**src/rtl/regfile_pkg.sv**
```systemverilog
// Shared constants for the tiny16 register file: fixed register indices and
// default geometry / stack bounds.
package regfile_pkg;

  localparam int unsigned ZERO_IDX = 0;
  localparam int unsigned PC_IDX   = 1;
  localparam int unsigned SP_IDX   = 2;
  localparam int unsigned BA_IDX   = 3;
  localparam int unsigned RA_IDX   = 4;

  localparam int unsigned DEF_WIDTH    = 16;
  localparam int unsigned DEF_NREGS    = 16;
  localparam int unsigned DEF_SP_TOP   = 'h00FF;
  localparam int unsigned DEF_SP_LIMIT = 'h0080;

endpackage

```
**src/rtl/register_file_if.sv**
```systemverilog
// Bus bundle between decode/control (master) and the register file (slave).
interface register_file_if
  import regfile_pkg::*;
#(
  parameter int WIDTH = DEF_WIDTH,
  parameter int NREGS = DEF_NREGS,
  localparam int AW   = $clog2(NREGS)
);
  logic [AW-1:0]    rd_a_sel;
  logic [WIDTH-1:0] rd_a;
  logic [AW-1:0]    rd_b_sel;
  logic [WIDTH-1:0] rd_b;
  logic [AW-1:0]    wr_sel;
  logic [WIDTH-1:0] wr_data;
  logic             wr_en;
  logic             wr_hi_en;
  logic             wr_lo_en;
  logic             pc_inc;
  logic             pc_load;
  logic [WIDTH-1:0] pc_target;
  logic             sp_inc;
  logic             sp_dec;
  logic             stk_clr;
  logic [WIDTH-1:0] pc;
  logic [WIDTH-1:0] sp;
  logic             stk_ovf;
  logic             stk_unf;

  modport master (
    output rd_a_sel, rd_b_sel, wr_sel, wr_data, wr_en, wr_hi_en, wr_lo_en,
           pc_inc, pc_load, pc_target, sp_inc, sp_dec, stk_clr,
    input  rd_a, rd_b, pc, sp, stk_ovf, stk_unf
  );

  modport slave (
    input  rd_a_sel, rd_b_sel, wr_sel, wr_data, wr_en, wr_hi_en, wr_lo_en,
           pc_inc, pc_load, pc_target, sp_inc, sp_dec, stk_clr,
    output rd_a, rd_b, pc, sp, stk_ovf, stk_unf
  );
endinterface

```
**src/rtl/stack_ptr_ctrl.sv**
```systemverilog
// Stack pointer register with bounds checking, push/pop arbitration and
// sticky overflow/underflow flags. Stack grows downward from SP_TOP.
module stack_ptr_ctrl #(
  parameter int WIDTH = 16,
  parameter logic [WIDTH-1:0] SP_TOP   = 16'h00FF,
  parameter logic [WIDTH-1:0] SP_LIMIT = 16'h0080
) (
  input  logic             clk,
  input  logic             rst,
  input  logic             sp_inc,
  input  logic             sp_dec,
  input  logic             stk_clr,
  input  logic             wr_hit,
  input  logic [WIDTH-1:0] wr_val,
  output logic [WIDTH-1:0] sp_q,
  output logic [WIDTH-1:0] sp_nxt,
  output logic             stk_ovf,
  output logic             stk_unf
);

  logic at_top, at_limit, ovf_ev, unf_ev;

  assign at_top   = (sp_q == SP_TOP);
  assign at_limit = (sp_q == SP_LIMIT);
  assign ovf_ev   = sp_dec && !sp_inc && at_limit;
  assign unf_ev   = sp_inc && !sp_dec && at_top;

  // Any push/pop request, even a cancelling pair, blocks a general write.
  always_comb begin
    sp_nxt = sp_q;
    if (sp_inc && sp_dec) begin
      sp_nxt = sp_q;
    end else if (sp_dec) begin
      if (!at_limit) sp_nxt = sp_q - WIDTH'(1);
    end else if (sp_inc) begin
      if (!at_top) sp_nxt = sp_q + WIDTH'(1);
    end else if (wr_hit) begin
      sp_nxt = wr_val;
    end
  end

  always_ff @(posedge clk or negedge rst) begin
    if (!rst) begin
      sp_q    <= SP_TOP;
      stk_ovf <= 1'b0;
      stk_unf <= 1'b0;
    end else begin
      sp_q    <= sp_nxt;
      stk_ovf <= ovf_ev || (stk_ovf && !stk_clr);
      stk_unf <= unf_ev || (stk_unf && !stk_clr);
    end
  end

endmodule

```
**src/rtl/register_file.sv**
```systemverilog
// tiny16 register file: two read ports, byte-lane write port, PC and SP
// sequencing. Define REGFILE_BYPASS_EN to forward next-state values to reads.
module register_file
  import regfile_pkg::*;
#(
  parameter int WIDTH = DEF_WIDTH,
  parameter int NREGS = DEF_NREGS,
  parameter logic [WIDTH-1:0] SP_TOP   = WIDTH'(DEF_SP_TOP),
  parameter logic [WIDTH-1:0] SP_LIMIT = WIDTH'(DEF_SP_LIMIT),
  localparam int AW = $clog2(NREGS)
) (
  input  logic            clk,
  input  logic            rst,
  register_file_if.slave  bus
);

  logic [WIDTH-1:0] gp_q [NREGS];
  logic [WIDTH-1:0] cur  [NREGS];
  logic [WIDTH-1:0] nxt  [NREGS];
  logic [WIDTH-1:0] pc_q, pc_nxt, sp_q, sp_nxt, sp_wr_val;
  logic             wr_any, sp_wr_hit;

  // Full word first, then each enabled byte lane takes wr_data[7:0].
  function automatic logic [WIDTH-1:0] merge_word(
    input logic [WIDTH-1:0] old_val,
    input logic [WIDTH-1:0] data,
    input logic             en,
    input logic             hi_en,
    input logic             lo_en
  );
    logic [WIDTH-1:0] v;
    v = en ? data : old_val;
    if (hi_en) v[WIDTH-1 -: 8] = data[7:0];
    if (lo_en) v[7:0] = data[7:0];
    return v;
  endfunction

  assign wr_any    = bus.wr_en || bus.wr_hi_en || bus.wr_lo_en;
  assign sp_wr_hit = wr_any && (bus.wr_sel == AW'(SP_IDX));
  assign sp_wr_val = merge_word(sp_q, bus.wr_data, bus.wr_en, bus.wr_hi_en, bus.wr_lo_en);

  always_comb begin
    pc_nxt = pc_q;
    if (bus.pc_load) begin
      pc_nxt = bus.pc_target;
    end else if (bus.pc_inc) begin
      pc_nxt = pc_q + WIDTH'(1);
    end else if (wr_any && bus.wr_sel == AW'(PC_IDX)) begin
      pc_nxt = merge_word(pc_q, bus.wr_data, bus.wr_en, bus.wr_hi_en, bus.wr_lo_en);
    end
  end

  always_comb begin
    for (int i = 0; i < NREGS; i++) begin
      cur[i] = gp_q[i];
      nxt[i] = gp_q[i];
      if (wr_any && bus.wr_sel == AW'(i))
        nxt[i] = merge_word(gp_q[i], bus.wr_data, bus.wr_en, bus.wr_hi_en, bus.wr_lo_en);
    end
    cur[ZERO_IDX] = '0;
    nxt[ZERO_IDX] = '0;
    cur[PC_IDX]   = pc_q;
    nxt[PC_IDX]   = pc_nxt;
    cur[SP_IDX]   = sp_q;
    nxt[SP_IDX]   = sp_nxt;
  end

  // Entries below BA_IDX are never stored here; PC and SP have their own state.
  always_ff @(posedge clk or negedge rst) begin
    if (!rst) begin
      for (int i = 0; i < NREGS; i++) gp_q[i] <= '0;
      pc_q <= '0;
    end else begin
      for (int i = BA_IDX; i < NREGS; i++) gp_q[i] <= nxt[i];
      pc_q <= pc_nxt;
    end
  end

  stack_ptr_ctrl #(
    .WIDTH    (WIDTH),
    .SP_TOP   (SP_TOP),
    .SP_LIMIT (SP_LIMIT)
  ) u_sp (
    .clk     (clk),
    .rst     (rst),
    .sp_inc  (bus.sp_inc),
    .sp_dec  (bus.sp_dec),
    .stk_clr (bus.stk_clr),
    .wr_hit  (sp_wr_hit),
    .wr_val  (sp_wr_val),
    .sp_q    (sp_q),
    .sp_nxt  (sp_nxt),
    .stk_ovf (bus.stk_ovf),
    .stk_unf (bus.stk_unf)
  );

`ifdef REGFILE_BYPASS_EN
  assign bus.rd_a = nxt[bus.rd_a_sel];
  assign bus.rd_b = nxt[bus.rd_b_sel];
  assign bus.pc   = pc_nxt;
  assign bus.sp   = sp_nxt;
`else
  assign bus.rd_a = cur[bus.rd_a_sel];
  assign bus.rd_b = cur[bus.rd_b_sel];
  assign bus.pc   = pc_q;
  assign bus.sp   = sp_q;
`endif

endmodule

```
**src/flat_wrapper.sv**
```systemverilog
// flat-port wrapper written by rule: the top's interface ports become plain ports
module register_file_flat import regfile_pkg::*;
#(
  parameter int WIDTH = DEF_WIDTH,
  parameter int NREGS = DEF_NREGS,
  parameter logic [WIDTH-1:0] SP_TOP   = WIDTH'(DEF_SP_TOP),
  parameter logic [WIDTH-1:0] SP_LIMIT = WIDTH'(DEF_SP_LIMIT),
  localparam int AW = $clog2(NREGS)
)
  (clk, rst, bus_rd_a_sel, bus_rd_b_sel, bus_wr_sel, bus_wr_data, bus_wr_en, bus_wr_hi_en, bus_wr_lo_en, bus_pc_inc, bus_pc_load, bus_pc_target, bus_sp_inc, bus_sp_dec, bus_stk_clr, bus_rd_a, bus_rd_b, bus_pc, bus_sp, bus_stk_ovf, bus_stk_unf);
  register_file_if #(.WIDTH(WIDTH), .NREGS(NREGS)) bus_i ();
  input  logic clk;
  input  logic rst;
  input wire logic [$bits(bus_i.rd_a_sel)-1:0] bus_rd_a_sel;
  input wire logic [$bits(bus_i.rd_b_sel)-1:0] bus_rd_b_sel;
  input wire logic [$bits(bus_i.wr_sel)-1:0] bus_wr_sel;
  input wire logic [$bits(bus_i.wr_data)-1:0] bus_wr_data;
  input wire logic [$bits(bus_i.wr_en)-1:0] bus_wr_en;
  input wire logic [$bits(bus_i.wr_hi_en)-1:0] bus_wr_hi_en;
  input wire logic [$bits(bus_i.wr_lo_en)-1:0] bus_wr_lo_en;
  input wire logic [$bits(bus_i.pc_inc)-1:0] bus_pc_inc;
  input wire logic [$bits(bus_i.pc_load)-1:0] bus_pc_load;
  input wire logic [$bits(bus_i.pc_target)-1:0] bus_pc_target;
  input wire logic [$bits(bus_i.sp_inc)-1:0] bus_sp_inc;
  input wire logic [$bits(bus_i.sp_dec)-1:0] bus_sp_dec;
  input wire logic [$bits(bus_i.stk_clr)-1:0] bus_stk_clr;
  output wire logic [$bits(bus_i.rd_a)-1:0] bus_rd_a;
  output wire logic [$bits(bus_i.rd_b)-1:0] bus_rd_b;
  output wire logic [$bits(bus_i.pc)-1:0] bus_pc;
  output wire logic [$bits(bus_i.sp)-1:0] bus_sp;
  output wire logic [$bits(bus_i.stk_ovf)-1:0] bus_stk_ovf;
  output wire logic [$bits(bus_i.stk_unf)-1:0] bus_stk_unf;
  assign bus_i.rd_a_sel = bus_rd_a_sel;
  assign bus_i.rd_b_sel = bus_rd_b_sel;
  assign bus_i.wr_sel = bus_wr_sel;
  assign bus_i.wr_data = bus_wr_data;
  assign bus_i.wr_en = bus_wr_en;
  assign bus_i.wr_hi_en = bus_wr_hi_en;
  assign bus_i.wr_lo_en = bus_wr_lo_en;
  assign bus_i.pc_inc = bus_pc_inc;
  assign bus_i.pc_load = bus_pc_load;
  assign bus_i.pc_target = bus_pc_target;
  assign bus_i.sp_inc = bus_sp_inc;
  assign bus_i.sp_dec = bus_sp_dec;
  assign bus_i.stk_clr = bus_stk_clr;
  assign bus_rd_a = bus_i.rd_a;
  assign bus_rd_b = bus_i.rd_b;
  assign bus_pc = bus_i.pc;
  assign bus_sp = bus_i.sp;
  assign bus_stk_ovf = bus_i.stk_ovf;
  assign bus_stk_unf = bus_i.stk_unf;
  register_file #(.WIDTH(WIDTH), .NREGS(NREGS), .SP_TOP(SP_TOP), .SP_LIMIT(SP_LIMIT)) u_core (.clk(clk), .rst(rst), .bus(bus_i));
endmodule
```
**config.mk**
```make
export PLATFORM = ihp-sg13g2
export DESIGN_NAME = register_file_flat
export DESIGN_NICKNAME = d
export VERILOG_FILES = /design/src/rtl/regfile_pkg.sv /design/src/rtl/register_file_if.sv /design/src/rtl/stack_ptr_ctrl.sv /design/src/rtl/register_file.sv /design/src/flat_wrapper.sv
export SDC_FILE = /design/constraint.sdc
export NUM_CORES = 1
export LEC_CHECK = 0
export BUFFER_PORTS_ARGS = -buffer_cell sg13g2_buf_2
export CAP_MARGIN = 20
export CORE_MARGIN = 18
export CORE_UTILIZATION = 25
export CTS_CLUSTER_SIZE = 6
export DETAILED_ROUTE_END_ITERATION = 10
export PLACE_DENSITY = 0.39
export SLEW_MARGIN = 10
export SYNTH_ARGS = -nofsm -noshare
export SYNTH_HDL_FRONTEND = slang
export SYNTH_SLANG_ARGS = --single-unit
```
**constraint.sdc**
```tcl
create_clock -name clk -period 1.45 [get_ports clk]
set_clock_uncertainty 0.15 [all_clocks]
set_input_delay 0.2175 -clock clk [delete_from_list [all_inputs] [get_ports clk]]
set_output_delay 0.2175 -clock clk [all_outputs]
set_load 0.01 [all_outputs]
```
==> impl_metrics.ini, run 1 <==
[clock_tree]
clkTransAtPathRegs_ps = 20
clock_latency_ps = 290
cts.sinks = 242
cts_root_buf = buf_16
cts_tree = done
clockBufferDepth = 3
cts.htree.levels = 3
numCtsBuffers = 50

[floorplan]
die_height_um = 369
fp.dieW_um = 369
fp-row-count = 87
ios = 120
die_area_um2 = 136000
start_util_pct = 25.4
nWellTaps = 0
fp.coreArea_um2 = 109000

[synth]
synthMuxAreaShare_pct = 23.4
synth_comb_area_leader = multiplexers
synth.area.top_cells = dfrbpq_1 43%, mux4_1 13%, mux2_1 10%
synth-seq-cells = 242
synth_compound_area_share_pct = 12.2
synth_area_um2 = 27700
synth_area_per_cell_um2 = 18.5
ys_warn_count = 1
ys.flop_type = dfrbpq_1
synth-simple-area-share_pct = 12.6
synthXorXnorAreaFrac_pct = 0.262
synth_top_area_share_pct = 42.8
synth_cells = 1494
synth_cell_types = 38
netlist.top_cell.by_area = dfrbpq_1
synth_seq_area_share_pct = 42.8
syn-num-nets = 1548

[critical_path]
start_kind = register
crit_type = reg -> reg
worstPathArrival_ps = 1590
startpoint = u_core.u_sp.sp_q[4]
crit_required_ps = 1470
regToRegStartpoint = u_core.u_sp.sp_q[4]
critPathMaxFanout = 6
critPathCaptureType = register

[timing]
whs_ps = 50.3
tightest_slew_ps = 283
slew_headroom_pct = 88.7
drv_fanout = 0
rsz0062_at_grt = true
finalCritPeriodShare_pct = 108
setup_ws_ps = -121
hold_viol = 0
max_freq_mhz = 637
setup_violations = 41
fin_crit_ps = 1570
slew_viol_final = 0

[drt]
dr.pass1.iters = 4
drt-metal2-wl_mm = 38.6
wl_metal4_mm = 1.48
viasPerCell = 6.72
vias = 12900
drt_iter0_markers = 657
wl_mm = 78.0
wl_metal3_mm = 37.9
drc = 0
post_drt_wl_per_cell_um = 40.6
antenna_left = 0

[power_and_ir_drop]
power_switching_share_pct = 22.5
power.share.clock_pct = 32.5
p_seq_share_pct = 46.9
powerDensity_nw_per_um2 = 707
p_leak_nw = 4880
p_comb_share_pct = 20.6
ir_drop_uv = 17600
switchingPower_mw = 5.73
internal_power_mw = 19.7

[cells_and_area]
layout-drive-gt1-share_pct = 28.7
diodes = 0
fillers = 7009
nNetsFinal = 1969
final_common_cell = buf_1
final_cell_mix = 256 x buf_1, 184 x buf_2, 179 x dfrbpq_1
regArea_um2 = 12000
multiInputGateArea_um2 = 13800
area_delta_synth_final_pct = 29.7

[global_route]
grt_antenna_before_repair = 0
gr-usage-all-layers_pct = 7.39
grt_max_degree = 9
grt_pass1_wl_mm = 113
grt_pass1_vias = 13800
grt_overflow_total = 0

[place]
preCtsSetupSlack_ps = -236
gp_congestion = 0.503
hpwl_mm = 61.0
port_buffers = 119

[outcome]
status = complete, but fails checks
violations = negative setup slack

[run]
max-cap-violations = 0

[hold_path]
hold_class = in -> reg
hold_start = bus_pc_target[8]
## path summary, 6_finish.rpt
path / to / slack (ps) / cells past startpoint
worst max register to register: u_core.u_sp.sp_q[4] / -120 / 10
worst max-delay path: u_core.u_sp.sp_q[4] / -120 / 10
max in group asynchronous: u_core.cur[166] / 630 / 4
worst min register to register: u_core.cur[122] / 140 / 2
worst min-delay path: u_core.bus.pc[8] / 50 / 3
min in group asynchronous: u_core.cur[115] / 170 / 3
## critical path, cell delays in order, from the launching register on
cell and delay (ps):
dfrbpq_2 190, buf_2 80, or3_1 160, buf_2 90, or4_1 210, buf_1 90, a21oi_2 90, nor2_2 80
buf_8 90, o21ai_1 70, a21o_1 160
## power by group through the flow
stage	Sequential (mW)	Clock, mW	Combinational, mW
after floorplan	11.6	0	3.20
after global placement	11.9	0	4.66
after detailed placement	11.9	0	4.69
after CTS	11.9	8.33	5.18
after global routing	12.1	8.60	5.72
final	11.9	8.26	5.23
## final cells by class
cell class | count | share of cell area (%)
clock buffer | 57 | 7.19
inverter | 25 | 0.601
clock inverter | 1 | 0.0303
multi-input combinational | 994 | 38.3
sequential | 242 | 33.3
timing repair buffer | 602 | 20.5
## sequential cells by signal (all words and copies together) (netlist names)
name                 count
u_core.u_sp.sp_q        16
u_core.u_sp.stk_unf      1
u_core.cur             208
u_core.bus.pc           16
u_core.u_sp.stk_ovf      1
## repair_timing
item,in CTS,in global routing
gates resized for setup,190,61
hold buffers,7,1
pin swaps,69,76
setup endpoints to repair,46,58
hold endpoints to repair,8,3
setup buffers,47,18
## through the flow
step / total power [mW] / instance area [µm²] / setup TNS, ps / std cells / utilization (%)
detailed placement: 16.6 / 31600 / -12270 / 1804 / 28.9
global route: 26.4 / 35900 / -7800 / 1921 / 32.9
floorplan: 14.8 / 27700 / -194 / 1494 / -
finish: 25.4 / 35900 / -2140 / 1921 / 32.9
global placement: 16.6 / 31600 / -11980 / 1804 / 28.9
CTS: 25.4 / 35600 / -3660 / 1908 / 32.6
## layer usage
layer	global-route usage [%]	share of wire (%)	vias up
Metal3	13.0	49	217
Metal5	0	0.0090	-
Metal4	0.0956	1.9	2
Metal2	16.8	50	6193
Metal1	-	-	6492
## synthesized netlist by cell type (27+ instances only)
library cell  number
a21o_1            37
a21oi_1          108
a221oi_1          35
buf_1            122
buf_2             69
buf_4             27
dfrbpq_1         242
mux2_1           155
mux4_1            96
nand2_1          104
nor2_1           116
nor2b_1           42
nor3_1            35
o21ai_1          136
## logic make-up after synthesis
family          after synthesis
compound gates              334
flops                       242
buf+inv                     258
mux                         251
xor+xnor                      5
simple gates                404
Power figures use the tool's default switching activity.
==> run 2: changes to the inputs <==
- CORE_UTILIZATION: 25 -> 40
- PLACE_DENSITY: 0.39 -> 0.58
==> run 2 against run 1 <==
Compared with the run above: flip-flop and latch count stayed put; clock power is 8.1% lower; largest power group unchanged; via count is 0.23% higher; setup slack worse by 27 ps; critical path type is now reg -> out; the run still ends with negative setup slack unresolved; cell count is 1.6% lower.
==> impl_metrics.ini, run 2 (synthesis results as in run 1) <==
[run]
max-cap-violations = 0

[cells_and_area]
fillers = 3725
largest_reg_flops = 208
fin_util_pct = 51.1
final_cell_mix = 232 x buf_1, 210 x dfrbpq_1, 202 x buf_2
diodes = 0
nNetsFinal = 1939
area_delta_synth_final_pct = 26.3
final_common_cell = buf_1
layout-drive-gt1-share_pct = 26.4

[drt]
drt_iter0_markers = 769
dr.pass1.iters = 5
antenna_left = 0
post_drt_wl_per_cell_um = 36.2
vias = 12900
drc = 0
wl_mm = 68.5
viasPerCell = 6.84

[hold_path]
hold_class = in -> reg
hold_start = bus_wr_data[3]

[critical_path]
startpoint = u_core.bus.pc[0]
crit_type = reg -> out
worstPathArrival_ps = 1230
critPathMaxFanout = 3
start_kind = register
slowest_delay_ps = 190
critPathCaptureType = primary output
worstPathCellList = buf_8, mux2_1, a221oi_1, nor3_2, a21o_1, buf_2
crit_required_ps = 1080
regToRegStartpoint = u_core.u_sp.sp_q[4]
cpMaxStageDelayCell = dfrbpq_1

[timing]
drv_fanout = 0
setup_violations = 39
rsz0062_at_grt = true
setup_ws_ps = -148
hold_viol = 0
max_freq_mhz = 626
finalCritPeriodShare_pct = 110
slew_viol_final = 0
slew_headroom_pct = 86.9
fin_crit_ps = 1600
tightest_slew_ps = 328

[global_route]
grt_pass1_wl_mm = 100
grt_overflow_total = 0
grt_antenna_before_repair = 0
grt_pass1_vias = 13200
gr-usage-all-layers_pct = 9.75
grt_max_degree = 9

[place]
port_buffers = 119
gp_congestion = 0.499
hpwl_mm = 53.2
preCtsSetupSlack_ps = -394

[power_and_ir_drop]
p_leak_nw = 2400
powerDensity_nw_per_um2 = 703
ir_drop_uv = 10100

[clock_tree]
clockBufferDepth = 3
clkTransAtPathRegs_ps = 20
cts.sinks = 242
cts.htree.levels = 3
cts_root_buf = buf_8
cts_tree = done
numCtsBuffers = 50
clock_latency_ps = 330

[floorplan]
die_area_um2 = 89500
start_util_pct = 40.4
ios = 120
fp.dieW_um = 299
die_height_um = 299
fp.coreArea_um2 = 68500
nWellTaps = 0
fp-row-count = 69

[outcome]
violations = negative setup slack
status = complete, but fails checks
-- run 2: worst paths after layout --
| kind | slack, ps | endpoint | cells past startpoint |
|---|---|---|---|
| min in group asynchronous | 410 | u_core.u_sp.sp_q[6] | 3 |
| max in group asynchronous | 330 | u_core.cur[83] | 5 |
| setup / recovery | -150 | bus_rd_b[0] | 6 |
| hold reg to reg | 140 | u_core.cur[204] | 2 |
| setup reg to reg | -60 | u_core.u_sp.sp_q[14] | 8 |
| hold / removal | 30 | u_core.cur[195] | 2 |
-- run 2: critical path: cells and delay by family, from the launching register on --
kind                   cells  cell delay [ps]
AO/OA/AOI/OAI              2              330
flip-flops                 1              190
buffers and inverters      2              190
multiplexers               1              120
AND/OR/NAND/NOR            1               80
-- run 2: final cells by class --
type,count,area (µm²),area share [%]
sequential,242,11900,34.1
clock buffer,57,2390,6.83
timing repair buffer,572,6700,19.1
clock inverter,1,10.9,0.0311
multi-input combinational,994,13800,39.3
inverter,25,212,0.607
-- run 2: metrics by stage --
step / instances / TNS [ps] / hold WS [ps] / total power [mW] / instance area [µm²]
finish: 1891 / -2790 / 31.3 / 24.6 / 35000
global route: 1891 / -7200 / 8.09 / 25.5 / 35000
CTS: 1866 / -4010 / 0.429 / 24.4 / 34400
detailed placement: 1771 / -11260 / 137 / 16.4 / 30900
global placement: 1769 / -7520 / 132 / 16.3 / 30900
floorplan: 1494 / -194 / 122 / 14.8 / 27700
-- run 2: per-layer routing --
metal	GRT usage [%]	up-vias	wire length [µm]
Metal1	-	6420	-
Metal2	23.4	6154	34600
Metal3	16.1	354	31300
Metal4	0.330	6	2430
Metal5	0	-	62
-- run 2: what timing repair did --
action / in CTS / in global routing
setup endpoints to repair: 39 / 55
gates resized for setup: 141 / 56
endpoints found under the hold margin: 14 / 2
pin swaps: 48 / 75
setup buffers: 26 / 27
hold buffers: 12 / 2
-- run 2: power breakdown --
part	internal, mW	switching, mW
registers	11.1	0.833
clock network	5.23	2.36
logic	2.77	2.29
